$ cat config.mk
export PLATFORM = asap7
export DESIGN_NAME = imem_arbiter_flat
export DESIGN_NICKNAME = d
export VERILOG_FILES = /design/src/rtl/imem_arbiter_if.sv /design/src/rtl/imem_arbiter.sv /design/src/flat_wrapper.sv
export SDC_FILE = /design/constraint.sdc
export NUM_CORES = 1
export LEC_CHECK = 0
export BUFFER_PORTS_ARGS = -buffer_cell BUFx2_ASAP7_75t_R
export CAP_MARGIN = 10
export CORE_AREA = 1.2 1.2 16.5 16.7
export CORNER = BC
export CTS_CLUSTER_DIAMETER = 15
export DETAILED_ROUTE_END_ITERATION = 8
export DIE_AREA = 0 0 17.7 17.9
export PLACE_DENSITY = 0.56
export SLEW_MARGIN = 20
export SYNTH_ARGS = -nofsm -noshare
export SYNTH_HDL_FRONTEND = slang
export SYNTH_SLANG_ARGS = --single-unit
$ cat constraint.sdc
# times in ps, capacitances in fF
create_clock -name clk -period 200 [get_ports clk]
set_input_delay 20 -clock clk [delete_from_list [all_inputs] [get_ports clk]]
set_output_delay 20 -clock clk [all_outputs]
set_load 1 [all_outputs]
$ cat src/rtl/imem_arbiter_if.sv
// Request/response port shared by the fetch and debug requesters of imem_arbiter.
// master = requester side, slave = arbiter side.
interface imem_arbiter_if #(
  parameter int AW = 30,
  parameter int DW = 32
);
  logic          valid;
  logic [AW-1:0] addr;
  logic          ready;
  logic          rsp_vld;
  logic [DW-1:0] rsp_data;

  modport master (
    output valid,
    output addr,
    input  ready,
    input  rsp_vld,
    input  rsp_data
  );

  modport slave (
    input  valid,
    input  addr,
    output ready,
    output rsp_vld,
    output rsp_data
  );
endinterface

$ cat src/rtl/imem_arbiter.sv
// Fetch/debug arbiter in front of a synchronous-read instruction memory.
// Define IMEM_ARB_STATS_EN to add grant/conflict statistics counters.
module imem_arbiter #(
  parameter int AW         = 30,
  parameter int DW         = 32,
  parameter int MEM_LAT    = 1,
  parameter int STARVE_MAX = 4
) (
  input  logic          clk,
  input  logic          rst_n,
  imem_arbiter_if.slave fetch,
  imem_arbiter_if.slave dbg,
  output logic [AW-1:0] mem_addr,
  input  logic [DW-1:0] mem_inst
`ifdef IMEM_ARB_STATS_EN
  ,
  output logic [31:0]   stat_fetch_grants,
  output logic [31:0]   stat_dbg_grants,
  output logic [31:0]   stat_conflicts
`endif
);

  localparam int SW = (STARVE_MAX < 1) ? 1 : $clog2(STARVE_MAX + 1);

  logic [SW-1:0]      starve_cnt;
  logic [AW-1:0]      addr_hold;
  logic [MEM_LAT-1:0] tag_vld;
  logic [MEM_LAT-1:0] tag_dbg;
  logic [DW-1:0]      fetch_last;
  logic [DW-1:0]      dbg_last;

  logic starve_hit;
  logic dbg_gnt;
  logic fetch_gnt;
  logic fetch_out;
  logic dbg_out;

  assign starve_hit = (STARVE_MAX != 0) &&
                      (starve_cnt >= SW'(STARVE_MAX));

  assign dbg_gnt   = rst_n & dbg.valid &
                     (~fetch.valid | starve_hit);
  assign fetch_gnt = rst_n & fetch.valid & ~dbg_gnt;

  assign fetch.ready = fetch_gnt;
  assign dbg.ready   = dbg_gnt;

  always_comb begin
    mem_addr = addr_hold;
    if (!rst_n)
      mem_addr = '0;
    else if (dbg_gnt)
      mem_addr = dbg.addr;
    else if (fetch_gnt)
      mem_addr = fetch.addr;
  end

  // Exit slot of the tag pipe lines up with mem_inst for that grant.
  assign fetch_out = rst_n & tag_vld[MEM_LAT-1] & ~tag_dbg[MEM_LAT-1];
  assign dbg_out   = rst_n & tag_vld[MEM_LAT-1] &  tag_dbg[MEM_LAT-1];

  assign fetch.rsp_vld  = fetch_out;
  assign dbg.rsp_vld    = dbg_out;
  assign fetch.rsp_data = fetch_out ? mem_inst : fetch_last;
  assign dbg.rsp_data   = dbg_out   ? mem_inst : dbg_last;

  always_ff @(posedge clk) begin
    if (!rst_n) begin
      starve_cnt <= '0;
      addr_hold  <= '0;
      tag_vld    <= '0;
      tag_dbg    <= '0;
      fetch_last <= '0;
      dbg_last   <= '0;
    end else begin
      if (!dbg.valid || dbg_gnt)
        starve_cnt <= '0;
      else if (starve_cnt < SW'(STARVE_MAX))
        starve_cnt <= starve_cnt + SW'(1);
      if (dbg_gnt || fetch_gnt)
        addr_hold <= mem_addr;
      tag_vld[0] <= dbg_gnt | fetch_gnt;
      tag_dbg[0] <= dbg_gnt;
      for (int i = 1; i < MEM_LAT; i++) begin
        tag_vld[i] <= tag_vld[i-1];
        tag_dbg[i] <= tag_dbg[i-1];
      end
      if (fetch_out)
        fetch_last <= mem_inst;
      if (dbg_out)
        dbg_last <= mem_inst;
    end
  end

`ifdef IMEM_ARB_STATS_EN
  always_ff @(posedge clk) begin
    if (!rst_n) begin
      stat_fetch_grants <= '0;
      stat_dbg_grants   <= '0;
      stat_conflicts    <= '0;
    end else begin
      if (fetch_gnt)
        stat_fetch_grants <= stat_fetch_grants + 32'd1;
      if (dbg_gnt)
        stat_dbg_grants <= stat_dbg_grants + 32'd1;
      if (fetch.valid && dbg.valid)
        stat_conflicts <= stat_conflicts + 32'd1;
    end
  end
`endif

endmodule

$ cat src/flat_wrapper.sv
// flat-port wrapper written by rule: the top's interface ports become plain ports
module imem_arbiter_flat 
#(
  parameter int AW         = 30,
  parameter int DW         = 32,
  parameter int MEM_LAT    = 1,
  parameter int STARVE_MAX = 4
)
  (clk, rst_n, mem_addr, mem_inst, fetch_valid, fetch_addr, fetch_ready, fetch_rsp_vld, fetch_rsp_data, dbg_valid, dbg_addr, dbg_ready, dbg_rsp_vld, dbg_rsp_data);
  imem_arbiter_if #(.AW(AW), .DW(DW)) fetch_i ();
  imem_arbiter_if #(.AW(AW), .DW(DW)) dbg_i ();
  input  logic clk;
  input  logic rst_n;
  output logic [AW-1:0] mem_addr;
  input  logic [DW-1:0] mem_inst;
  input wire logic [$bits(fetch_i.valid)-1:0] fetch_valid;
  input wire logic [$bits(fetch_i.addr)-1:0] fetch_addr;
  output wire logic [$bits(fetch_i.ready)-1:0] fetch_ready;
  output wire logic [$bits(fetch_i.rsp_vld)-1:0] fetch_rsp_vld;
  output wire logic [$bits(fetch_i.rsp_data)-1:0] fetch_rsp_data;
  input wire logic [$bits(dbg_i.valid)-1:0] dbg_valid;
  input wire logic [$bits(dbg_i.addr)-1:0] dbg_addr;
  output wire logic [$bits(dbg_i.ready)-1:0] dbg_ready;
  output wire logic [$bits(dbg_i.rsp_vld)-1:0] dbg_rsp_vld;
  output wire logic [$bits(dbg_i.rsp_data)-1:0] dbg_rsp_data;
  assign fetch_i.valid = fetch_valid;
  assign fetch_i.addr = fetch_addr;
  assign fetch_ready = fetch_i.ready;
  assign fetch_rsp_vld = fetch_i.rsp_vld;
  assign fetch_rsp_data = fetch_i.rsp_data;
  assign dbg_i.valid = dbg_valid;
  assign dbg_i.addr = dbg_addr;
  assign dbg_ready = dbg_i.ready;
  assign dbg_rsp_vld = dbg_i.rsp_vld;
  assign dbg_rsp_data = dbg_i.rsp_data;
  imem_arbiter #(.AW(AW), .DW(DW), .MEM_LAT(MEM_LAT), .STARVE_MAX(STARVE_MAX)) u_core (.clk(clk), .rst_n(rst_n), .fetch(fetch_i), .dbg(dbg_i), .mem_addr(mem_addr), .mem_inst(mem_inst));
endmodule
==> results of run 1 <==
registers in the layout, summed over array words and instances, names as in the netlist:
register / count
u_core.starve_cnt: 3
u_core.tag_dbg: 1
u_core.tag_vld: 1
u_core.dbg_last: 32
u_core.addr_hold: 30
u_core.fetch_last: 32
layer usage:
layer / global-route usage (%) / vias up / part of all wire (%)
M2: 17.0 / 3615 / 39
M7: 0 / - / 0
M1: - / 2670 / -
M5: 2.86 / 2 / 4.6
M3: 13.8 / 434 / 45
M4: 3.56 / 104 / 11
M6: 0 / 0 / 0
report_power, final:
group          internal (W)  switching [W]  total [W]
clock network      0.000238       0.000270   0.000508
registers          0.000791      0.0000151   0.000806
logic              0.000259       0.000185   0.000445
total               0.00129       0.000471    0.00176
cells in the final DEF (no fill, tap or decap), types with 2 or more instances in the layout:
cell	count
OA21x2	33
DFFHQNx1	98
BUFx6f	19
OA211x2	93
AND3x1	3
BUFx4	10
BUFx2	152
AND4x1	33
BUFx12f	7
INVx1	68
AO21x2	50
AND2x2	33
BUFx4f	2
AO21x1	42
AND2x4	2
BUFx3	104
OR3x1	30
INVx3	2
OR4x1	32
NOR2x1	30
per-stage QoR:
| step | worst slack (ps) | total power (W) | util [%] | setup TNS (ps) | hold slack, ps |
|---|---|---|---|---|---|
| after floorplan | 45.8 | 0.00111 | - | 0 | 20.0 |
| after global placement | 24.8 | 0.00121 | 39.4 | 0 | 39.1 |
| after detailed placement | 22.2 | 0.00121 | 39.4 | 0 | 39.3 |
| after CTS | -25.7 | 0.00175 | 42.9 | -1833 | 0.0644 |
| after global routing | -29.1 | 0.00181 | 44.2 | -2367 | 0.0808 |
| final | -21.6 | 0.00176 | 44.2 | -1643 | 3.04 |
timing repair:
| item | in CTS | in global routing |
|---|---|---|
| pin swaps | 3 | 30 |
| endpoints found under the setup margin | 96 | 96 |
| gates cloned | 8 | 5 |
| setup buffers | 7 | 9 |
| hold buffers | 36 | 4 |
| hold endpoints to repair | 37 | 4 |
| resized for setup | 91 | 54 |
worst reg2reg max path, stage delays in order, from the launching register on:
cell and delay (ps):
DFFHQNx1 46, BUFx3 20, NAND2x2 9, AND2x4 19, BUFx3 15, BUFx2 25
OA211x2 26
worst max-delay path by stage:
stage / endpoint / slack, ps / cells after the start
2_1_floorplan: dbg_rsp_data[10] / 46 / 6
3_3_place_gp: fetch_rsp_data[26] / 25 / 5
3_5_place_dp: mem_addr[18] / 22 / 5
4_1_cts: mem_addr[4] / -26 / 5
5_1_grt: dbg_rsp_data[7] / -29 / 6
6_report: mem_addr[21] / -22 / 5
cells by family (layout without fill, tap and decap cells):
family	count (synthesis)	count (layout)	share of synthesized area [%]
XOR/XNOR	1	1	0.207
AND/OR/NAND/NOR	166	166	20.0
buffers and inverters	139	370	12.6
flip-flops	99	99	37.2
AO/OA/AOI/OAI	220	220	30.0
final cells by class:
cell class                 instances  area, um^2
fill                            1161         128
timing repair buffer             283        24.9
tap                              112        3.27
multi-input combinational        387        39.2
clock buffer                      13        1.78
sequential                        99        28.9
clock inverter                     3       0.496
inverter                          71        3.19
==> results_dict.tcl, run 1 <==
set metrics [dict create \
    detail_route.wl_per_cell_um 2.18 \
    synth_fp_nets 721 \
    portBuffers 193 \
    max_freq_ghz 4.51 \
    core_region_area_um2 230 \
    min_path_cells 3 \
    yosysMostFrequentCell "DFFHQNx1" \
    grt_pass1_wl_um 3170 \
    area_growth_pct 31.3 \
    synth_warnings 1 \
    whs_endpoint "u_core.addr_hold[12]$_SDFFE_PN0P_" \
    ys_top_cells_by_count "DFFHQNx1 (99), OA211x2 (93), INVx1 (69)" \
    cap_violations 0 \
    cp_num_buf_inv 2 \
    cts_root_buffer "BUFx4" \
    clock_latency_ps 49 \
    synth_cell_types 24 \
    drc 0 \
    ios 194 \
    dr_total_vias 6825 \
    hpwl_um 1460 \
    worstHoldStart "fetch_addr[12]" \
    synthFlopType "DFFHQNx1" \
    worst_slew_pin_slew_ps 86.9 \
    numClockSinks 99 \
    antenna_left 0 \
    r2r_cells 6 \
    slew_viol_final 0 \
    clk_pin_slew_ps 23 \
    grt_usage_pct 7.56 \
    finalHoldViolCount 0 \
    cp-startpoint "u_core.starve_cnt[2]$_SDFFE_PP0N_" \
    r2r_start "u_core.starve_cnt[2]$_SDFFE_PP0N_" \
    syn_area_per_cell_um2 0.124 \
    die_area_um2 317 \
    rsz0062_at_grt "true" \
    nNetsFinal 947 \
    rows 56 \
    ys_ff_latch 99 \
    wl_m4_um 234 \
    wl_m3_um 944 \
    drt_first_pass_iters 3 \
    irDropWorstVdd_mv 4.16 \
    syn_inst 625 \
    setup_ws_ps -21.6 \
    syn_area_um2 77.5 \
    worstSetupEndpointType "primary output" \
    synthArstFlopShare_pct 0 \
    placed_area_um2 90.6 \
    startpoint_type "flip-flop" \
    rr_endpoint "u_core.addr_hold[25]$_SDFFE_PN0P_" \
    p_leak_nw 71.5 \
    gp_congestion 0.543 \
    antenna_cells 0 \
    critPathTopFamily "simple AND/OR/NAND/NOR gates" \
    ys_seq_area_share_pct 37.2 \
    grt-ovfl-total 0 \
    violations "setup timing" \
    hold_path_class "input pin to flip-flop" \
    min_period_ps 222 \
    drt_iter0_markers 165 \
    finClkSkew_ps 3.33 \
    slew_headroom_pct 72.8 \
    initial_utilization_pct 33.7 \
    synthTopCellsByArea "DFFHQNx1 (37%), OA211x2 (14%), AO21x2 (6.6%), AO21x1 (4.7%), AND4x1 (4.3%)" \
    design_area_um2 102 \
    grt_pass1_vias 6272 \
    netlist.area_leader.share_pct 37.2 \
    htree_levels 3 \
    slowest_delay_ps 46 \
    wl_m2_um 832 \
    tritoncts "built" \
    cts_buffer_depth 2 \
    dp_cells 884 \
    r2r_slack_ps 32 \
    worstPathCellList "AND2x4, BUFx12f, OR3x1, OA211x2, BUFx3" \
    layout-drive-gt1-share_pct 60.5 \
    stdcell_count 968 \
    numCtsBuffers 9 \
    die_h_um 17.9 \
    grt_max_degree 64 \
    setup_viol 96 \
    dieWidth_um 17.7 \
    power_density_nw_per_um2 17300 \
    period_share_pct 111 \
    cp_max_fo 16 \
    critPathRequiredTime_ps 180 \
    outcome "finished, violations left" \
    vias_per_cell 7.05 \
    crit_arrival_ps 202 \
    synth_top_area_cell "DFFHQNx1" \
    criticalPathCategory "flip-flop to primary output" \
    routed_wl_um 2110 \
    cpMaxStageDelayCell "DFFHQNx1" \
]
Note: power is estimated with default switching activity, not from simulation.
==> run 2, diff against run 1 <==
- CTS_CLUSTER_SIZE: unset -> 16
- PLACE_DENSITY: 0.56 -> 0.59
==> run 2 against run 1 <==
- the flow still finishes with violations (setup timing)
- power up 1.6%
- clock-buffer cell count down 1
- clock skew up 0.27 ps
- clock power about the same
- flip-flop and latch count unchanged
- maximum frequency down 0.21%
- worst setup slack worse by 0.47 ps
- non-clock buffer count up 20
- critical path type unchanged
- critical endpoint is now fetch_rsp_data[5]
- largest cell class unchanged
==> results_dict.tcl, run 2 (synthesized netlist as in run 1, its figures left out) <==
set metrics [dict create \
    worst_slew_pin_slew_ps 128 \
    pwr-share-comb_pct 26.4 \
    layout-drive-gt1-share_pct 61.3 \
    nNetsFinal 967 \
    worstPathCellList "OR3x2, BUFx6f, BUFx12f, AO21x2, BUFx3" \
    internal_power_w 0.00130 \
    p_sw_share_pct 27.2 \
    place_ws_ps 21.0 \
    clk_pin_slew_ps 22 \
    drt_iter0_markers 174 \
    gp_congestion 0.546 \
    rsz0062_at_grt "true" \
    max_freq_ghz 4.50 \
    stdcell_count 987 \
    cpMaxStageDelayCell "DFFHQNx2" \
    period_share_pct 111 \
    irDropWorstVdd_mv 4.95 \
    slew_headroom_pct 59.9 \
    grt_pass1_vias 6037 \
    hold_path_class "input pin to flip-flop" \
    rows 56 \
    hpwl_um 1420 \
    antenna_cells 0 \
    numClockSinks 99 \
    min_period_ps 222 \
    dieWidth_um 17.7 \
    ios 194 \
    finClkSkew_ps 3.60 \
    numCtsBuffers 9 \
    cp_max_fo 8 \
    placed_area_um2 91.3 \
    cap_violations 0 \
    critPathRequiredTime_ps 180 \
    clkPwrFrac_pct 28.5 \
    tritoncts "built" \
    setup_ws_ps -22.0 \
    r2r_start "u_core.tag_vld$_SDFF_PN0_" \
    r2r_slack_ps 20 \
    area_growth_pct 35.7 \
    design_area_um2 105 \
    die_h_um 17.9 \
    grt_usage_pct 7.73 \
    vias_per_cell 6.96 \
    startpoint_type "flip-flop" \
    grt-ovfl-total 0 \
    antenna_left 0 \
    detail_route.wl_per_cell_um 2.25 \
    dp_cells 882 \
    power_density_nw_per_um2 17000 \
    violations "setup timing" \
    p_leak_nw 76.3 \
    cts_root_buffer "BUFx4" \
    crit_arrival_ps 202 \
    slew_viol_final 0 \
    core_region_area_um2 230 \
    drc 0 \
    htree_levels 3 \
    outcome "finished, violations left" \
    worstSetupEndpointType "primary output" \
    criticalPathCategory "flip-flop to primary output" \
    rr_endpoint "u_core.dbg_last[6]$_SDFF_PN0_" \
    fin_hold_ws_ps 2.63 \
    seq_power_share_pct 45.1 \
    r2r_cells 6 \
    grt_pass1_wl_um 3190 \
    whs_endpoint "u_core.addr_hold[9]$_SDFFE_PN0P_" \
    routed_wl_um 2220 \
    min_path_cells 3 \
    die_area_um2 317 \
    slowest_delay_ps 54 \
    cts_buffer_depth 2 \
    power.total_w 0.00179 \
    finalHoldViolCount 0 \
    reg_top3 "u_core.dbg_last: 32 flops, u_core.fetch_last: 32 flops, u_core.addr_hold: 30 flops" \
    grt_max_degree 96 \
    layout_common_cells "BUFx2 (162), BUFx3 (100), DFFHQNx1 (98)" \
    initial_utilization_pct 33.7 \
    dr_total_vias 6871 \
    drt_first_pass_iters 4 \
    p_switching_w 0.000486 \
    worstHoldStart "fetch_addr[9]" \
    portBuffers 193 \
    mostFrequentLayoutCell "BUFx2" \
    setup_viol 96 \
    clock_latency_ps 50 \
]
-- run 2: per-stage QoR --
stage / utilization, % / setup TNS [ps]
floorplan: - / 0
global placement: 39.6 / 0
detailed placement: 39.6 / 0
CTS: 43.6 / -1847
global route: 45.7 / -2532
finish: 45.7 / -1758
-- run 2: cell type report --
cell class / count / area, um^2
Timing Repair Buffer: 303 / 28.7
Tap cell: 112 / 3.27
Clock inverter: 3 / 0.335
Multi-Input combinational cell: 387 / 39.2
Inverter: 71 / 3.19
Clock buffer: 12 / 1.66
Fill cell: 1156 / 125
Sequential cell: 99 / 28.9
-- run 2: worst max path at each step --
stage / from / end / slack (ps) / cells after the start
finish: u_core.tag_vld$_SDFF_PN0_ / fetch_rsp_data[5] / -22 / 5
global route: u_core.tag_vld$_SDFF_PN0_ / fetch_rsp_data[7] / -30 / 5
CTS: u_core.starve_cnt[2]$_SDFFE_PP0N_ / mem_addr[14] / -23 / 5
detailed placement: fetch_valid / mem_addr[10] / 21 / 6
global placement: fetch_valid / mem_addr[11] / 21 / 6
floorplan: u_core.tag_vld$_SDFF_PN0_ / dbg_rsp_data[10] / 46 / 6
-- run 2: per-layer routing --
layer	GRT usage, %	vias up	wire length [um]
M5	2.73	0	111
M3	13.5	484	984
M2	17.6	3569	849
M7	0	-	0
M4	4.31	109	275
M1	-	2709	-
M6	0	0	0
-- run 2: timing repair --
action | in CTS | in global routing
gates resized for setup | 92 | 48
hold buffers | 46 | 8
cloned | 7 | 10
pin swaps | 41 | 21
endpoints found under the hold margin | 45 | 8
setup buffers | 6 | 14
setup endpoints to repair | 96 | 96
-- run 2: critical path, delay by kind of cell (launching register included) --
family / cells / cell delay, ps
buf+inv: 3 / 44
flops: 1 / 54
compound gates: 1 / 17
simple gates: 1 / 35
-- run 2: power groups by stage --
stage | clock (W) | sequential [W] | combinational (W)
after floorplan | 0 | 0.000833 | 0.000277
after global placement | 0 | 0.000835 | 0.000387
after detailed placement | 0 | 0.000835 | 0.000385
after CTS | 0.000517 | 0.000806 | 0.000443
after global routing | 0.000536 | 0.000808 | 0.000491
final | 0.000509 | 0.000806 | 0.000472
==> run 3, diff against run 2 <==
- CORE_AREA: 1.2 1.2 16.5 16.7 -> 1.2 1.2 17.4 17.6
- DIE_AREA: 0 0 17.7 17.9 -> 0 0 18.6 18.8
- PLACE_DENSITY: 0.59 -> 0.55
==> run 3 against run 2 <==
- the flow still finishes with violations (setup timing)
- critical path depth is the same
- maximum frequency fell by 0.66%
- first-iteration DRC count grew 15%
- via count hardly changed
- clock power rose by 2%
- sequential power about the same
- final area shrank 1.1%
- non-clock buffer count down 2
- global-route usage fell by 0.64 points
- largest cell class unchanged
==> results_dict.tcl, run 3 (synthesized netlist as in run 1, its figures left out) <==
set metrics [dict create \
    regArea_um2 28.9 \
    initial_utilization_pct 29.6 \
    numCtsBuffers 9 \
    worst_slew_pin_slew_ps 79.8 \
    rsz0062_at_grt "true" \
    vias_per_cell 6.91 \
    layout_common_cells "BUFx2 (167), DFFHQNx1 (99), BUFx3 (97)" \
    r2r_start "u_core.tag_vld$_SDFF_PN0_" \
    crit_arrival_ps 203 \
    htree_levels 3 \
    layout-drive-gt1-share_pct 61.0 \
    cp_max_fo 10 \
    antenna_cells 0 \
    min_period_ps 223 \
    drt_first_pass_iters 4 \
    finalHoldViolCount 0 \
    portBuffers 193 \
    rows 60 \
    setup_ws_ps -23.5 \
    dr_total_vias 6868 \
    die_area_um2 350 \
    drc 0 \
    grt_usage_pct 7.09 \
    reg_top3 "u_core.dbg_last: 32 flops, u_core.fetch_last: 32 flops, u_core.addr_hold: 30 flops" \
    design_area_um2 104 \
    numClockSinks 99 \
    wl_m4_um 253 \
    slew_viol_final 0 \
    grt_pass1_wl_um 3190 \
    grt_max_degree 66 \
    worstSetupEndpointType "primary output" \
    slew_headroom_pct 75.1 \
    multi_input_area_um2 39.2 \
    area_growth_pct 34.1 \
    outcome "finished, violations left" \
    grt-ovfl-total 0 \
    r2r_slack_ps 23 \
    p_leak_nw 73.2 \
    die_h_um 18.8 \
    worstHoldStart "fetch_addr[13]" \
    hpwl_um 1440 \
    irDropWorstVdd_mv 4.55 \
    finClkSkew_ps 3.03 \
    criticalPathCategory "flip-flop to primary output" \
    cap_violations 0 \
    wl_m2_um 918 \
    min_path_cells 3 \
    period_share_pct 112 \
    nNetsFinal 965 \
    mostFrequentLayoutCell "BUFx2" \
    critPathRequiredTime_ps 180 \
    violations "setup timing" \
    whs_endpoint "u_core.addr_hold[13]$_SDFFE_PN0P_" \
    clk_pin_slew_ps 23 \
    setup_viol 96 \
    antenna_left 0 \
    startpoint_type "flip-flop" \
    rr_endpoint "u_core.fetch_last[24]$_SDFF_PN0_" \
    dieWidth_um 18.6 \
    p_switching_w 0.000485 \
    drt_iter0_markers 200 \
    detail_route.wl_per_cell_um 2.28 \
    routed_wl_um 2260 \
    ios 194 \
    cts_root_buffer "BUFx4" \
    core_region_area_um2 262 \
    hold_path_class "input pin to flip-flop" \
    fillers 1298 \
    pwr-share-comb_pct 25.8 \
    gp_congestion 0.517 \
    cts_buffer_depth 2 \
    placed_area_um2 91.1 \
    p_sw_share_pct 27.2 \
    clock_latency_ps 50 \
    wl_m3_um 993 \
    internal_power_w 0.00130 \
    r2r_cells 6 \
    grt_pass1_vias 6016 \
    max_freq_ghz 4.47 \
    power_density_nw_per_um2 17200 \
    clkPwrFrac_pct 29.1 \
    seq_power_share_pct 45.1 \
    finalSetupTns_ps -1897 \
    tritoncts "built" \
]
[run 3: cell count changes in the layout (fill, tap and decap cells not counted), moves of 2 or more]
cell     change
BUFx12f      -2
BUFx16f      -2
BUFx2        +5
BUFx3        -3
BUFx4f       +3
[run 3: area by class of cell]
cell class,instances,share of cell area (%)
Clock buffer,13,1.71
Multi-Input combinational cell,387,37.7
Sequential cell,99,27.8
Clock inverter,3,0.294
Inverter,71,3.06
Tap cell,120,3.36
Timing Repair Buffer,301,26.2
[run 3: repair_timing]
action,4_1_cts,5_1_grt
setup buffers,3,13
cloned,5,12
setup endpoints to repair,96,96
resized for setup,79,62
endpoints found under the hold margin,52,5
hold buffers,51,5
pin swaps,5,52
[run 3: how the worst max path moves through the flow]
stage	startpoint	to	slack, ps	cells past startpoint
after floorplan	u_core.tag_vld$_SDFF_PN0_	dbg_rsp_data[10]	46	6
after global placement	u_core.tag_vld$_SDFF_PN0_	fetch_rsp_data[8]	23	5
after detailed placement	u_core.tag_vld$_SDFF_PN0_	fetch_rsp_data[6]	21	5
after CTS	u_core.tag_vld$_SDFF_PN0_	dbg_rsp_data[17]	-25	4
after global routing	u_core.starve_cnt[2]$_SDFFE_PP0N_	mem_addr[20]	-30	5
final	u_core.starve_cnt[2]$_SDFFE_PP0N_	mem_addr[18]	-23	5
[run 3: routing by layer]
layer	global-route usage, %	share of wire (%)
M7	0	0
M5	2.25	4.4
M2	17.2	41
M4	3.79	11
M3	11.9	44
M6	0	0
[run 3: metrics by stage]
stage	total power, W	std cells	worst slack (ps)	hold WS (ps)	utilization (%)
finish	0.00179	994	-23.5	2.45	39.8
global route	0.00184	994	-30.4	0.0741	39.8
CTS	0.00177	964	-25.1	0.0599	37.9
detailed placement	0.00122	889	21.1	39.4	34.8
global placement	0.00122	889	23.0	40.0	34.8
floorplan	0.00111	625	45.8	20.0	-
[run 3: critical path, cell delays in order (launching register included)]
cell      delay [ps]
DFFHQNx1          49
AND2x4            23
BUFx6f            16
OR3x1             22
OA211x2           26
BUFx3             14
[run 3: power groups by stage]
stage	Sequential (W)	Clock, W	Combinational (W)
2_1_floorplan	0.000833	0	0.000277
6_report	0.000805	0.000520	0.000460
5_1_grt	0.000807	0.000548	0.000481
3_5_place_dp	0.000835	0	0.000383
3_3_place_gp	0.000834	0	0.000384
4_1_cts	0.000805	0.000530	0.000434
